===== src/rtl/fpu_inflight_tracker.sv =====
// Per-stage descriptor tracker for the 5-stage FPU pipeline. It feeds the hazard detector
// with legal/regwrite/hazard/rd per stage and flags writeback of the oldest op.
module fpu_inflight_tracker #(
  parameter int DEPTH = 5,
  parameter int RW    = 5
) (
  input  logic          clk,
  input  logic          rst,
  input  logic          issue_valid,
  input  logic          issue_regwrite,
  input  logic [RW-1:0] issue_rd,
  input  logic [2:0]    issue_lat,
  input  logic          stall,
  input  logic          flush,
  output logic          is_legal_0,
  output logic          is_legal_1,
  output logic          is_legal_2,
  output logic          is_legal_3,
  output logic          is_legal_4,
  output logic          is_regwrite_0,
  output logic          is_regwrite_1,
  output logic          is_regwrite_2,
  output logic          is_regwrite_3,
  output logic          is_regwrite_4,
  output logic          is_hazard_0,
  output logic          is_hazard_1,
  output logic          is_hazard_2,
  output logic          is_hazard_3,
  output logic          is_hazard_4,
  output logic [RW-1:0] rdi_0,
  output logic [RW-1:0] rdi_1,
  output logic [RW-1:0] rdi_2,
  output logic [RW-1:0] rdi_3,
  output logic [RW-1:0] rdi_4,
  output logic          wb_valid,
  output logic [RW-1:0] wb_rd,
  output logic          busy
);

  localparam logic [2:0] MAX_LAT = 3'(DEPTH);

  logic          legal    [DEPTH];
  logic          regwrite [DEPTH];
  logic [RW-1:0] rd       [DEPTH];
  logic [2:0]    cnt      [DEPTH];
  logic [2:0]    entry_cnt;

  function automatic logic [2:0] dec_sat(input logic [2:0] c);
    return (c == 3'd0) ? 3'd0 : c - 3'd1;
  endfunction

  // Clamp the requested latency into 1..DEPTH before turning it into a countdown.
  always_comb begin
    entry_cnt = 3'd0;
    if (issue_lat == 3'd0)
      entry_cnt = 3'd0;
    else if (issue_lat > MAX_LAT)
      entry_cnt = MAX_LAT - 3'd1;
    else
      entry_cnt = issue_lat - 3'd1;
  end

  always_ff @(posedge clk or posedge rst) begin
    if (rst) begin
      for (int k = 0; k < DEPTH; k++) begin
        legal[k]    <= 1'b0;
        regwrite[k] <= 1'b0;
        rd[k]       <= '0;
        cnt[k]      <= 3'd0;
      end
    end else if (flush) begin
      for (int k = 0; k < DEPTH; k++) begin
        legal[k]    <= 1'b0;
        regwrite[k] <= 1'b0;
        rd[k]       <= '0;
        cnt[k]      <= 3'd0;
      end
    end else if (stall) begin
      // Positions freeze but the functional unit keeps computing.
      for (int k = 0; k < DEPTH; k++)
        cnt[k] <= dec_sat(cnt[k]);
    end else begin
      for (int k = 1; k < DEPTH; k++) begin
        legal[k]    <= legal[k-1];
        regwrite[k] <= regwrite[k-1];
        rd[k]       <= rd[k-1];
        cnt[k]      <= dec_sat(cnt[k-1]);
      end
      if (issue_valid) begin
        legal[0]    <= 1'b1;
        regwrite[0] <= issue_regwrite;
        rd[0]       <= issue_rd;
        cnt[0]      <= entry_cnt;
      end else begin
        legal[0]    <= 1'b0;
        regwrite[0] <= 1'b0;
        rd[0]       <= '0;
        cnt[0]      <= 3'd0;
      end
    end
  end

  always_comb begin
    busy = 1'b0;
    for (int k = 0; k < DEPTH; k++)
      busy = busy | legal[k];
  end

  assign is_legal_0    = legal[0];
  assign is_legal_1    = legal[1];
  assign is_legal_2    = legal[2];
  assign is_legal_3    = legal[3];
  assign is_legal_4    = legal[4];
  assign is_regwrite_0 = regwrite[0];
  assign is_regwrite_1 = regwrite[1];
  assign is_regwrite_2 = regwrite[2];
  assign is_regwrite_3 = regwrite[3];
  assign is_regwrite_4 = regwrite[4];
  assign is_hazard_0   = legal[0] & (cnt[0] != 3'd0);
  assign is_hazard_1   = legal[1] & (cnt[1] != 3'd0);
  assign is_hazard_2   = legal[2] & (cnt[2] != 3'd0);
  assign is_hazard_3   = legal[3] & (cnt[3] != 3'd0);
  assign is_hazard_4   = legal[4] & (cnt[4] != 3'd0);
  assign rdi_0         = rd[0];
  assign rdi_1         = rd[1];
  assign rdi_2         = rd[2];
  assign rdi_3         = rd[3];
  assign rdi_4         = rd[4];

  // A stalled or flushed oldest op must not be reported as retiring.
  assign wb_valid = legal[4] & regwrite[4] & ~stall & ~flush;
  assign wb_rd    = rd[4];

endmodule


===== config.mk =====
export PLATFORM = asap7
export DESIGN_NAME = fpu_inflight_tracker
export DESIGN_NICKNAME = d
export VERILOG_FILES = /design/src/rtl/fpu_inflight_tracker.sv
export SDC_FILE = /design/constraint.sdc
export NUM_CORES = 1
export LEC_CHECK = 0
export BUFFER_PORTS_ARGS = -buffer_cell BUFx2_ASAP7_75t_R
export CAP_MARGIN = 20
export CORE_UTILIZATION = 40
export CORNER = TC
export CTS_CLUSTER_SIZE = 30
export DETAILED_ROUTE_END_ITERATION = 12
export GPL_TIMING_DRIVEN = 0
export PLACE_DENSITY_LB_ADDON = 0.15
export SYNTH_ARGS = -nofsm -noshare
export SYNTH_HDL_FRONTEND = slang
export SYNTH_SLANG_ARGS = --single-unit

===== constraint.sdc =====
# times in ps, capacitances in fF
create_clock -name clk -period 230 [get_ports clk]
set_input_delay 69 -clock clk [delete_from_list [all_inputs] [get_ports clk]]
set_output_delay 69 -clock clk [all_outputs]
set_load 2 [all_outputs]

* Word-level counts from Yosys, hierarchy flattened
Index checks and enable logic that the tools add are counted.
Word-level totals: register bits 50, output and inout port bits 47, logic and storage cells 72
Cells by class: add/sub/neg operators 6, magnitude comparators 1, eq/ne operators 1, muxes and demuxes 19, bitwise gates (word level) 14, reductions and logical operators 11
Operators with widths (count):
- two-way mux 25 bit | 2
- two-way mux 15 bit | 2
- two-way mux 5 bit | 5
- two-way mux 3 bit | 8
- zero test 3 bit | 6
- subtractor 3 x 1 -> 3 bit (second input constant) | 6
- nonzero test 3 bit | 5
- AND 1 bit | 8
- bitwise OR 1 bit | 4
- greater-than comparator 3 bit (second input constant) | 1
- two-way mux 1 bit | 2
- != test 2 x 1 -> 1 bit (second input constant) | 1
- NOT 1 bit | 2

* Depth between registers and ports, before layout
Gate-level depths: netlist of the first run.
depth after elaboration 6, depth in mapped cells 5, mapped depth without buffers 4

* Least setup slack after synthesis of the first run
OpenSTA, ideal clock, no wires.
kind in2out, from input stall, to output wb_valid, arrival time 157.8 ps, required time 161.0 ps, slack 3.2 ps, stages 4, cell sequence BUFx6f > BUFx12f > OR4x1 > INVx1
On the way: word-level cells in the longest chain between the ends 3
Ends and longest elaborated chain:
- start: declaration | line 13 | input logic stall,
- NOT 1 bit | line 131 | assign wb_valid = legal[4] & regwrite[4] & ~stall & ~flush;
- AND 1 bit (2 in a row) | line 131
- end: declaration | line 35 | output logic wb_valid,
Every way passes these cells.

* Worst setup path in the final report of the first run
from register legal, in the netlist is_legal_4, to output busy
On the way: word-level cells in the longest chain between the ends 1
Ends and longest elaborated chain:
- start: declaration | line 42 | logic legal [DEPTH];
- start signal: indexed assignment | line 84 | legal[k] <= legal[k-1];
- bitwise OR 1 bit | line 106 | busy = busy | legal[k];
- end: declaration | line 37 | output logic busy
Every way passes these cells.

==> impl_metrics.env, run 1 <==
export IMPL_tritoncts="done"
export IMPL_wl_um=796
export IMPL_timing_final_max_slew_violations=0
export IMPL_cpLargestDelayFamily="flip-flops"
export IMPL_wl_m4_um=64
export IMPL_ys_warn_count=1
export IMPL_timing_worst_setup_path_type="reg2out"
export IMPL_netlist_instances=240
export IMPL_globalRoute_totalOverflow=0
export IMPL_placement_io_buffers=59
export IMPL_cts_max_level=2
export IMPL_gpl_final_weighted_congestion=0.548
export IMPL_first_global_vias=2684
export IMPL_final_nets=433
export IMPL_ys_top_cells_by_area="DFFASRHQNx1_ASAP7_75t_R 53%, OA211x2_ASAP7_75t_R 9.4%, NAND2x1_ASAP7_75t_R 7.3%"
export IMPL_design_portCount=61
export IMPL_max_slew_worst_pin_slew_ps=94.2
export IMPL_synthesis_area_um2=35.8
export IMPL_postLayoutCellArea_um2=52.4
export IMPL_fin_crit_ps=286
export IMPL_placed_wire_length_estimate_after_detailed_placement_um=546
export IMPL_finalHoldViolations=0
export IMPL_setup_crit_end_kind="primary output"
export IMPL_cts_hold_buffers_added=0
export IMPL_cp_depth=3
export IMPL_power_per_cell_area_nw_per_um2=8170
export IMPL_synth_top_cell_area_share=0.529
export IMPL_rsz0062_at_grt="yes"
export IMPL_worstPathRequired_ps=161
export IMPL_n_fill_cell=495
export IMPL_cts_root_to_sink_buffers=2
export IMPL_place_area_um2=44.6
export IMPL_num_cts_buffers=5
export IMPL_detail_route_antenna_nets=0
export IMPL_part_of_the_yosys_area_used_for_sequential_elements=0.529
export IMPL_result_of_the_run="finished with violations"
export IMPL_fin_skew_ps=5.09
export IMPL_floorplan_initialDensity=0.415
export IMPL_critical_path_slowest_cell="DFFASRHQNx1_ASAP7_75t_R"
export IMPL_number_of_diodes_added_for_antenna_fixing=0
export IMPL_timing_critical_path_fanout_max=5
export IMPL_die_area_um2=131
export IMPL_grt_total_usage=0.0749
export IMPL_via_per_inst=5.95
export IMPL_fmax_mhz=3490
export IMPL_reg2regPathDepth=5
export IMPL_ir_drop_mv=2.70
export IMPL_chipWidth_um=11.5
export IMPL_report_final_setup_viol=42
export IMPL_finalNonFillerCells=488
export IMPL_timing_final_ws_setup_ps=-56.2
export IMPL_clock_sink_count=50
export IMPL_m2_routed_wirelength_after_detailed_routing_um=306
export IMPL_timing_critical_path_cells="AND5x1 > INVx1 > BUFx3"
export IMPL_avgRoutedWirePerCell_um=1.63
export IMPL_core_box_area_um2=86.3
export IMPL_cts_clk_slew_worst_paths_ps=48
export IMPL_worstReg2RegEnd="cnt[1]"
export IMPL_grt_first_pass_wirelength_um=1290
export IMPL_std_cell_rows=34
export IMPL_max_slew_margin_rel=0.706
export IMPL_clock_root_cell="BUFx2_ASAP7_75t_R"
export IMPL_synth_top_cell_by_area="DFFASRHQNx1_ASAP7_75t_R"
export IMPL_leakage_nw=45.9
export IMPL_detailroute_via_count=2902
export IMPL_regToRegSetupSlack_ps=23
export IMPL_startpoint_type_of_the_worst_setup_path="register"
export IMPL_synth_seq_cells=50
export IMPL_regToRegStartpoint="cnt[3]"
export IMPL_timing_critical_path_from="is_legal_4"
export IMPL_wl_m3_um=399
export IMPL_synth_lib_cells_used_distinct=26
export IMPL_utilization=0.607
export IMPL_grt_max_degree=33
export IMPL_path_buf_inv=2
export IMPL_clock_latency_ps=57
export IMPL_placed_cells=417
export IMPL_syn_avg_cell_area_um2=0.149
export IMPL_worst_ep_arrival_time_ps=217
export IMPL_violations="negative setup slack"
export IMPL_hold_path_class="in2async"
export IMPL_p_total_mw=0.428
export IMPL_min_period_over_period=1.24
export IMPL_areaGrowthSynthToFinish_pct=46.2
export IMPL_final_layout_size_suffix_gt1_frac=0.488
export IMPL_drv_max_cap_violation_count=0
export IMPL_drc=0
export IMPL_die_h_um=11.5
export IMPL_first_pass_detailed_route_iteration_total=4
export IMPL_last_element_of_the_critical_path="busy"
export IMPL_worst_path_largest_cell_delay_ps=82
export IMPL_first_drt_iteration_drcs=72
==> worst min-delay path by stage <==
| stage | from | endpoint | slack [ps] | cells after the start |
|---|---|---|---|---|
| 6_report | rst | rdi_4[3] | 18 | 2 |
| 5_1_grt | issue_rd[3] | rdi_0[3] | 16 | 2 |
| 4_1_cts | rst | rdi_4[3] | 18 | 2 |
| 3_5_place_dp | rdi_0[3] | rdi_0[3] | 74 | 2 |
| 3_3_place_gp | rdi_0[3] | rdi_0[3] | 74 | 2 |
| 2_1_floorplan | flush | cnt[2] | 66 | 1 |
==> Yosys cell counts, drive strengths merged <==
cell       count
OR3            5
OAI22          1
OR4            1
OR2            1
AOI21          8
AO21           3
AO22           9
NAND2         30
AND3           4
OA211         29
BUF           18
DFFASRHQN     50
OA21           3
AND2           3
OAI21          4
AO32          10
AND5           1
INV           52
NOR2           6
XOR2           1
TIEHI          1
==> worst register-to-register path, stage delays in order (launching register included) <==
cell,delay (ps)
DFFASRHQNx1_ASAP7_75t_R,83
INVx1_ASAP7_75t_R,20
BUFx3_ASAP7_75t_R,21
OR3x1_ASAP7_75t_R,29
OAI21x1_ASAP7_75t_R,11
AO22x2_ASAP7_75t_R,28
==> final cells by class <==
type,instances,area (µm²),area share
repair buffers,123,11.5,0.219
multi-input cells,119,12.6,0.241
plain buffers,18,1.98,0.0379
flip-flops and latches,50,19.0,0.362
well taps,68,1.98,0.0379
clock inverters,1,0.117,0.00223
inverters,52,2.45,0.0468
clock buffers,7,0.612,0.0117
tie cells,50,2.19,0.0417
==> cells in the final DEF, fill, tap and decap left out, types with 5 or more instances in the layout <==
master / instances
BUFx3_ASAP7_75t_R: 108
DFFASRHQNx1_ASAP7_75t_R: 50
TIEHIx1_ASAP7_75t_R: 50
INVx1_ASAP7_75t_R: 42
NAND2x1_ASAP7_75t_R: 30
OA211x2_ASAP7_75t_R: 29
BUFx2_ASAP7_75t_R: 22
BUFx6f_ASAP7_75t_R: 12
AO32x1_ASAP7_75t_R: 10
AO22x2_ASAP7_75t_R: 9
INVx2_ASAP7_75t_R: 8
AOI21x1_ASAP7_75t_R: 8
NOR2x1_ASAP7_75t_R: 6
OR3x1_ASAP7_75t_R: 5
==> flip-flops by register name (all words and copies together) (netlist names), 5 cells and up <==
name and cells:
rdi_1 5, cnt 15, rdi_3 5, rdi_0 5
rdi_2 5, rdi_4 5
==> what timing repair did <==
item / in CTS / in global routing
setup buffers: 44 / 19
cloned: 0 / 0
resized for setup: 68 / 5
pin swaps: 6 / 1
setup endpoints to repair: 47 / 47
==> stage by stage <==
| step | TNS, ps | worst slack [ps] | hold WS, ps |
|---|---|---|---|
| 2_1_floorplan | 0 | 3.22 | 65.9 |
| 3_3_place_gp | -833 | -18.0 | 73.8 |
| 3_5_place_dp | -15.8 | -15.8 | 74.4 |
| 4_1_cts | -674 | -61.1 | 18.4 |
| 5_1_grt | -999 | -62.0 | 15.8 |
| 6_report | -600 | -56.2 | 17.6 |
==> cell families after synthesis <==
| logic type | Yosys count | synth area share |
|---|---|---|
| other cells | 1 | 0.00122 |
| xor+xnor | 1 | 0.00448 |
| flops | 50 | 0.529 |
| buf+inv | 70 | 0.117 |
| simple gates | 51 | 0.126 |
| compound gates | 67 | 0.223 |
==> where the power goes <==
group / leakage [nW] / internal [mW] / switching, mW / total (mW)
clock network: 0.801 / 0.0443 / 0.0842 / 0.129
logic: 37.6 / 0.0643 / 0.0592 / 0.123
registers: 7.49 / 0.170 / 0.00647 / 0.176
==> metal layers <==
| metal | share of wire | track usage |
|---|---|---|
| M2 | 0.38 | 0.169 |
| M3 | 0.50 | 0.151 |
| M4 | 0.080 | 0.0246 |
| M5 | 0.033 | 0.0224 |
| M6 | 0 | 0 |
| M7 | 0 | 0 |
(Power assumes the default switching activity.)
==> inputs of run 2 (changes only) <==
Settings changed: SETUP_SLACK_MARGIN set to 20.0.
==> run 2 against run 1 <==
Against the previous run:
- the flow still finishes with violations (negative setup slack)
- core utilization up 1.3 points
- routed wire length down 0.25%
- register-to-register slack worse by 25 ps
- count of clock-buffer cells in the layout unchanged
- combinational power up 5%
- flip-flop and latch count unchanged
- global-route usage down 0.056 points
- largest cell class unchanged
- total power up 2.2%
- non-clock buffer count up 10
- clock power about the same
- critical path type unchanged
- worst hold slack worse by 0.32 ps
==> impl_metrics.env, run 2 (synthesized netlist as in run 1, its figures left out) <==
export IMPL_result_of_the_run="finished with violations"
export IMPL_violations="negative setup slack"
export IMPL_grt_first_pass_wirelength_um=1280
export IMPL_power_per_cell_area_nw_per_um2=8180
export IMPL_max_slew_margin_rel=0.626
export IMPL_timing_final_max_slew_violations=0
export IMPL_clock_sink_count=50
export IMPL_final_common_cell="BUFx3_ASAP7_75t_R"
export IMPL_dp_worst_setup_slack_ps=-11.8
export IMPL_floorplan_initialDensity=0.415
export IMPL_final_layout_size_suffix_gt1_frac=0.500
export IMPL_chipWidth_um=11.5
export IMPL_first_global_vias=2727
export IMPL_placement_io_buffers=59
export IMPL_cts_max_level=2
export IMPL_timing_critical_path_fanout_max=4
export IMPL_worst_ep_arrival_time_ps=211
export IMPL_grt_max_degree=27
export IMPL_leakage_nw=47.9
export IMPL_hold_path_class="in2reg"
export IMPL_fin_crit_ps=280
export IMPL_setup_crit_end_kind="primary output"
export IMPL_finalNonFillerCells=498
export IMPL_fin_skew_ps=5.82
export IMPL_placed_cells=417
export IMPL_path_buf_inv=2
export IMPL_timing_worst_setup_path_type="reg2out"
export IMPL_rsz0062_at_grt="yes"
export IMPL_worstPathRequired_ps=161
export IMPL_std_cell_rows=34
export IMPL_design_portCount=61
export IMPL_number_of_diodes_added_for_antenna_fixing=0
export IMPL_via_per_inst=5.77
export IMPL_gpl_final_weighted_congestion=0.528
export IMPL_drc=0
export IMPL_most_common_layout_cells="116 x BUFx3_ASAP7_75t_R, 50 x DFFASRHQNx1_ASAP7_75t_R, 50 x TIEHIx1_ASAP7_75t_R"
export IMPL_drv_max_cap_violation_count=0
export IMPL_largest_register_ffs=15
export IMPL_clock_latency_ps=59
export IMPL_final_nets=443
export IMPL_max_slew_worst_pin_slew_ps=120
export IMPL_grt_total_usage=0.0744
export IMPL_timing_critical_path_cells="AND5x1 > INVx1 > BUFx3"
export IMPL_ir_drop_mv=3.00
export IMPL_cpLargestDelayFamily="flip-flops"
export IMPL_min_period_over_period=1.22
export IMPL_wl_um=794
export IMPL_worst_path_largest_cell_delay_ps=79
export IMPL_detailroute_via_count=2873
export IMPL_detail_route_antenna_nets=0
export IMPL_core_box_area_um2=86.3
export IMPL_timing_final_ws_setup_ps=-50.4
export IMPL_tritoncts="done"
export IMPL_fmax_mhz=3570
export IMPL_fin_hold_ws_ps=17.3
export IMPL_report_final_setup_viol=46
export IMPL_finalHoldViolations=0
export IMPL_avgRoutedWirePerCell_um=1.59
export IMPL_startpoint_type_of_the_worst_setup_path="register"
export IMPL_cts_root_to_sink_buffers=2
export IMPL_areaGrowthSynthToFinish_pct=49.3
export IMPL_placed_wire_length_estimate_after_detailed_placement_um=537
export IMPL_first_pass_detailed_route_iteration_total=4
export IMPL_num_cts_buffers=5
export IMPL_first_drt_iteration_drcs=56
export IMPL_critical_path_slowest_cell="DFFASRHQNx1_ASAP7_75t_R"
export IMPL_die_h_um=11.5
export IMPL_cts_clk_slew_worst_paths_ps=50
export IMPL_die_area_um2=131
export IMPL_globalRoute_totalOverflow=0
export IMPL_largest_register="cnt"
export IMPL_clock_root_cell="BUFx2_ASAP7_75t_R"
export IMPL_p_total_mw=0.438
run 2: changes by cell type in the layout (fill, tap and decap cells not counted):
cell	before	now
BUFx10_ASAP7_75t_R	0	1
BUFx6f_ASAP7_75t_R	12	13
BUFx3_ASAP7_75t_R	108	116
INVx6_ASAP7_75t_R	1	0
BUFx12f_ASAP7_75t_R	2	3
BUFx8_ASAP7_75t_R	1	0
INVx5_ASAP7_75t_R	0	1
run 2: through the flow:
stage | area, µm² | util | setup TNS [ps]
floorplan | 38.1 | - | 0
global placement | 44.4 | 0.515 | -888
detailed placement | 44.7 | 0.518 | -11.8
CTS | 51.7 | 0.599 | -665
global route | 53.5 | 0.620 | -958
finish | 53.5 | 0.620 | -624
run 2: final timing paths:
| check | start | endpoint | slack (ps) | depth (start not counted) |
|---|---|---|---|---|
| setup / recovery | is_legal_4 | busy | -50 | 3 |
| hold / removal | issue_rd[1] | rdi_0[1] | 17 | 2 |
| setup reg to reg | rdi_1[1] | rdi_2[1] | -2 | 9 |
| hold reg to reg | rdi_0[3] | rdi_0[3] | 72 | 2 |
| max in group asynchronous | rst | cnt[8] | 121 | 3 |
| min in group asynchronous | rst | rdi_4[3] | 26 | 2 |
run 2: what timing repair did:
item,in CTS,in global routing
gates cloned,0,0
setup buffers,56,17
endpoints found under the setup margin,47,50
resized for setup,65,10
hold buffers,0,0
pin swaps,8,5
run 2: final cells by class:
type	count	area, µm²
clock inverters	1	0.102
repair buffers	133	12.5
clock buffers	7	0.642
fillers	482	32.7
plain buffers	18	2.10
inverters	52	2.45
flip-flops and latches	50	19.0
well taps	68	1.98
multi-input cells	119	12.6
tie cells	50	2.19
run 2: metal layers:
layer  global-route usage  routed length [µm]
M2                  0.170                 298
M3                  0.149                 405
M4                 0.0222                  64
M5                 0.0230                  25
M6                      0                   0
M7                      0                   0
run 2: where the power goes:
part           internal (mW)  switching [mW]  leakage, nW
combinational         0.0690          0.0605         39.5
clock                 0.0476          0.0846        0.844
sequential             0.170         0.00624         7.49
==> inputs of run 3 (changes only) <==
Settings changed: ABC_AREA set to 1.
==> run 3 against run 2 <==
Against the previous run:
- the run still ends with negative setup slack unresolved
- die area down 0.26%
- critical path depth unchanged
- sequential power down 15%
- via count down 11%
- count of clock-buffer cells in the layout down 1
- final cell count down 7.8%
- clock power about the same
- synthesized area down 0.33%
- critical endpoint unchanged
==> impl_metrics.env, run 3 <==
export IMPL_result_of_the_run="finished with violations"
export IMPL_violations="negative setup slack"
export IMPL_floorplan_initialDensity=0.414
export IMPL_top_layer="M5"
export IMPL_rsz0062_at_grt="yes"
export IMPL_cts_hold_buffers_added=0
export IMPL_final_common_cell="BUFx3_ASAP7_75t_R"
export IMPL_worstPathRequired_ps=161
export IMPL_std_cell_rows=34
export IMPL_grt_max_degree=27
export IMPL_die_area_um2=131
export IMPL_clock_root_cell="BUFx2_ASAP7_75t_R"
export IMPL_chipWidth_um=11.5
export IMPL_syn_avg_cell_area_um2=0.157
export IMPL_number_of_diodes_added_for_antenna_fixing=0
export IMPL_clock_latency_ps=59
export IMPL_max_slew_margin_rel=0.614
export IMPL_hold_path_class="in2reg"
export IMPL_ys_warn_count=1
export IMPL_largest_register_ffs=15
export IMPL_ys_top_cells_by_area="DFFASRHQNx1_ASAP7_75t_R 53%, AO22x1_ASAP7_75t_R 7.0%, INVx1_ASAP7_75t_R 5.9%"
export IMPL_ir_drop_mv=2.68
export IMPL_largest_register="cnt"
export IMPL_first_drt_iteration_drcs=50
export IMPL_part_of_the_yosys_area_used_for_sequential_elements=0.531
export IMPL_num_cts_buffers=5
export IMPL_cts_root_to_sink_buffers=2
export IMPL_setup_crit_end_kind="primary output"
export IMPL_tritoncts="done"
export IMPL_report_final_setup_viol=37
export IMPL_design_portCount=61
export IMPL_via_per_inst=5.60
export IMPL_placed_wire_length_estimate_after_detailed_placement_um=513
export IMPL_post_synth_top_count_cell="DFFASRHQNx1_ASAP7_75t_R"
export IMPL_place_area_um2=44.8
export IMPL_synth_async_sr_flop_share=1.00
export IMPL_timing_final_ws_setup_ps=-43.4
export IMPL_n_fill_cell=488
export IMPL_drc=0
export IMPL_p_total_mw=0.346
export IMPL_fmax_mhz=3660
export IMPL_fin_skew_ps=6.81
export IMPL_timing_critical_path_fanout_max=5
export IMPL_fin_hold_ws_ps=19.7
export IMPL_first_global_vias=2495
export IMPL_finalHoldViolations=0
export IMPL_die_h_um=11.5
export IMPL_synth_top_cell_area_share=0.531
export IMPL_detail_route_antenna_nets=0
export IMPL_netlist_instances=228
export IMPL_final_nets=404
export IMPL_synth_lib_cells_used_distinct=25
export IMPL_gpl_final_weighted_congestion=0.530
export IMPL_min_period_over_period=1.19
export IMPL_globalRoute_totalOverflow=0
export IMPL_core_box_area_um2=86.3
export IMPL_timing_worst_setup_path_type="reg2out"
export IMPL_fin_crit_ps=273
export IMPL_cts_max_level=2
export IMPL_detailroute_via_count=2571
export IMPL_first_pass_detailed_route_iteration_total=3
export IMPL_timing_final_max_slew_violations=0
export IMPL_dominantRegCellSynth="DFFASRHQNx1_ASAP7_75t_R"
export IMPL_clock_sink_count=50
export IMPL_wl_m4_um=52
export IMPL_final_layout_size_suffix_gt1_frac=0.455
export IMPL_startpoint_type_of_the_worst_setup_path="register"
export IMPL_postLayoutCellArea_um2=51.6
export IMPL_placement_io_buffers=60
export IMPL_synthesis_area_um2=35.7
export IMPL_power_per_cell_area_nw_per_um2=6710
export IMPL_leakage_nw=49.5
export IMPL_areaGrowthSynthToFinish_pct=44.4
export IMPL_avgRoutedWirePerCell_um=1.56
export IMPL_most_common_layout_cells="80 x BUFx3_ASAP7_75t_R, 50 x DFFASRHQNx1_ASAP7_75t_R, 50 x TIEHIx1_ASAP7_75t_R"
export IMPL_wl_um=714
export IMPL_synth_seq_cells=50
export IMPL_synth_top_cell_by_area="DFFASRHQNx1_ASAP7_75t_R"
export IMPL_max_slew_worst_pin_slew_ps=124
export IMPL_worst_ep_arrival_time_ps=204
export IMPL_post_route_setup_tns_ps=-502
export IMPL_m2_routed_wirelength_after_detailed_routing_um=270
export IMPL_grt_total_usage=0.0675
export IMPL_wl_m3_um=368
export IMPL_cts_clk_slew_worst_paths_ps=49
export IMPL_yosys_top_cells_count="50 x DFFASRHQNx1_ASAP7_75t_R, 48 x INVx1_ASAP7_75t_R, 19 x AO22x1_ASAP7_75t_R, 16 x NAND2x1_ASAP7_75t_R, 12 x OAI21x1_ASAP7_75t_R"
export IMPL_grt_first_pass_wirelength_um=1160
export IMPL_drv_max_cap_violation_count=0
run 3: report_power, final:
group	leakage (nW)	switching, mW	total [mW]	internal [mW]
clock network	0.836	0.0862	0.129	0.0428
registers	7.10	0.00249	0.149	0.147
logic	41.5	0.0396	0.0678	0.0281
total	49.5	0.128	0.346	0.218
run 3: repair_timing:
item                                    4_1_cts  5_1_grt
resized for setup                            68       22
endpoints found under the hold margin         0        0
endpoints found under the setup margin       47       47
pin swaps                                    11        5
setup buffers                                34       11
run 3: path summary, 6_finish.rpt:
path,endpoint,depth (start not counted),from,slack (ps)
max,busy,3,is_legal_0,-43
min,rdi_0[2],2,issue_rd[2],20
max reg2reg,cnt[4],5,cnt[7],38
min reg2reg,rdi_3[0],2,rdi_3[0],69
max in group asynchronous,cnt[13],3,rst,117
min in group asynchronous,rdi_3[0],2,rst,29
run 3: area by class of cell:
| cell class | count | area [µm²] | share of cell area |
|---|---|---|---|
| tie cells | 50 | 2.19 | 0.0424 |
| repair buffers | 106 | 10.4 | 0.202 |
| multi-input cells | 113 | 13.2 | 0.256 |
| inverters | 50 | 2.51 | 0.0486 |
| flip-flops and latches | 50 | 19.0 | 0.368 |
| well taps | 68 | 1.98 | 0.0385 |
| plain buffers | 14 | 1.57 | 0.0305 |
| clock buffers | 6 | 0.539 | 0.0105 |
| clock inverters | 2 | 0.204 | 0.00396 |
run 3: metrics by stage:
step	setup slack, ps	cells	util
3_5_place_dp	-28.3	406	0.519
3_3_place_gp	-28.8	405	0.515
6_report	-43.4	459	0.598
4_1_cts	-49.2	448	0.578
2_1_floorplan	25.2	277	-
5_1_grt	-52.1	459	0.598
run 3: critical path, stage by stage (launching register included):
cell,delay (ps)
DFFASRHQNx1_ASAP7_75t_R,68
INVx2_ASAP7_75t_R,16
OR4x1_ASAP7_75t_R,40
BUFx3_ASAP7_75t_R,21
run 3: kinds of logic after synthesis:
kind of cell | share of synthesized area
compound gates | 0.200
xor+xnor | 0.0180
buf+inv | 0.104
flops | 0.531
other cells | 0.00122
simple gates | 0.147
run 3: metal layers:
metal | track usage | vias to the layer above
M2 | 0.147 | 1425
M6 | 0 | 0
M3 | 0.140 | 113
M1 | - | 996
M4 | 0.0255 | 37
M5 | 0.0168 | 0
M7 | 0 | -
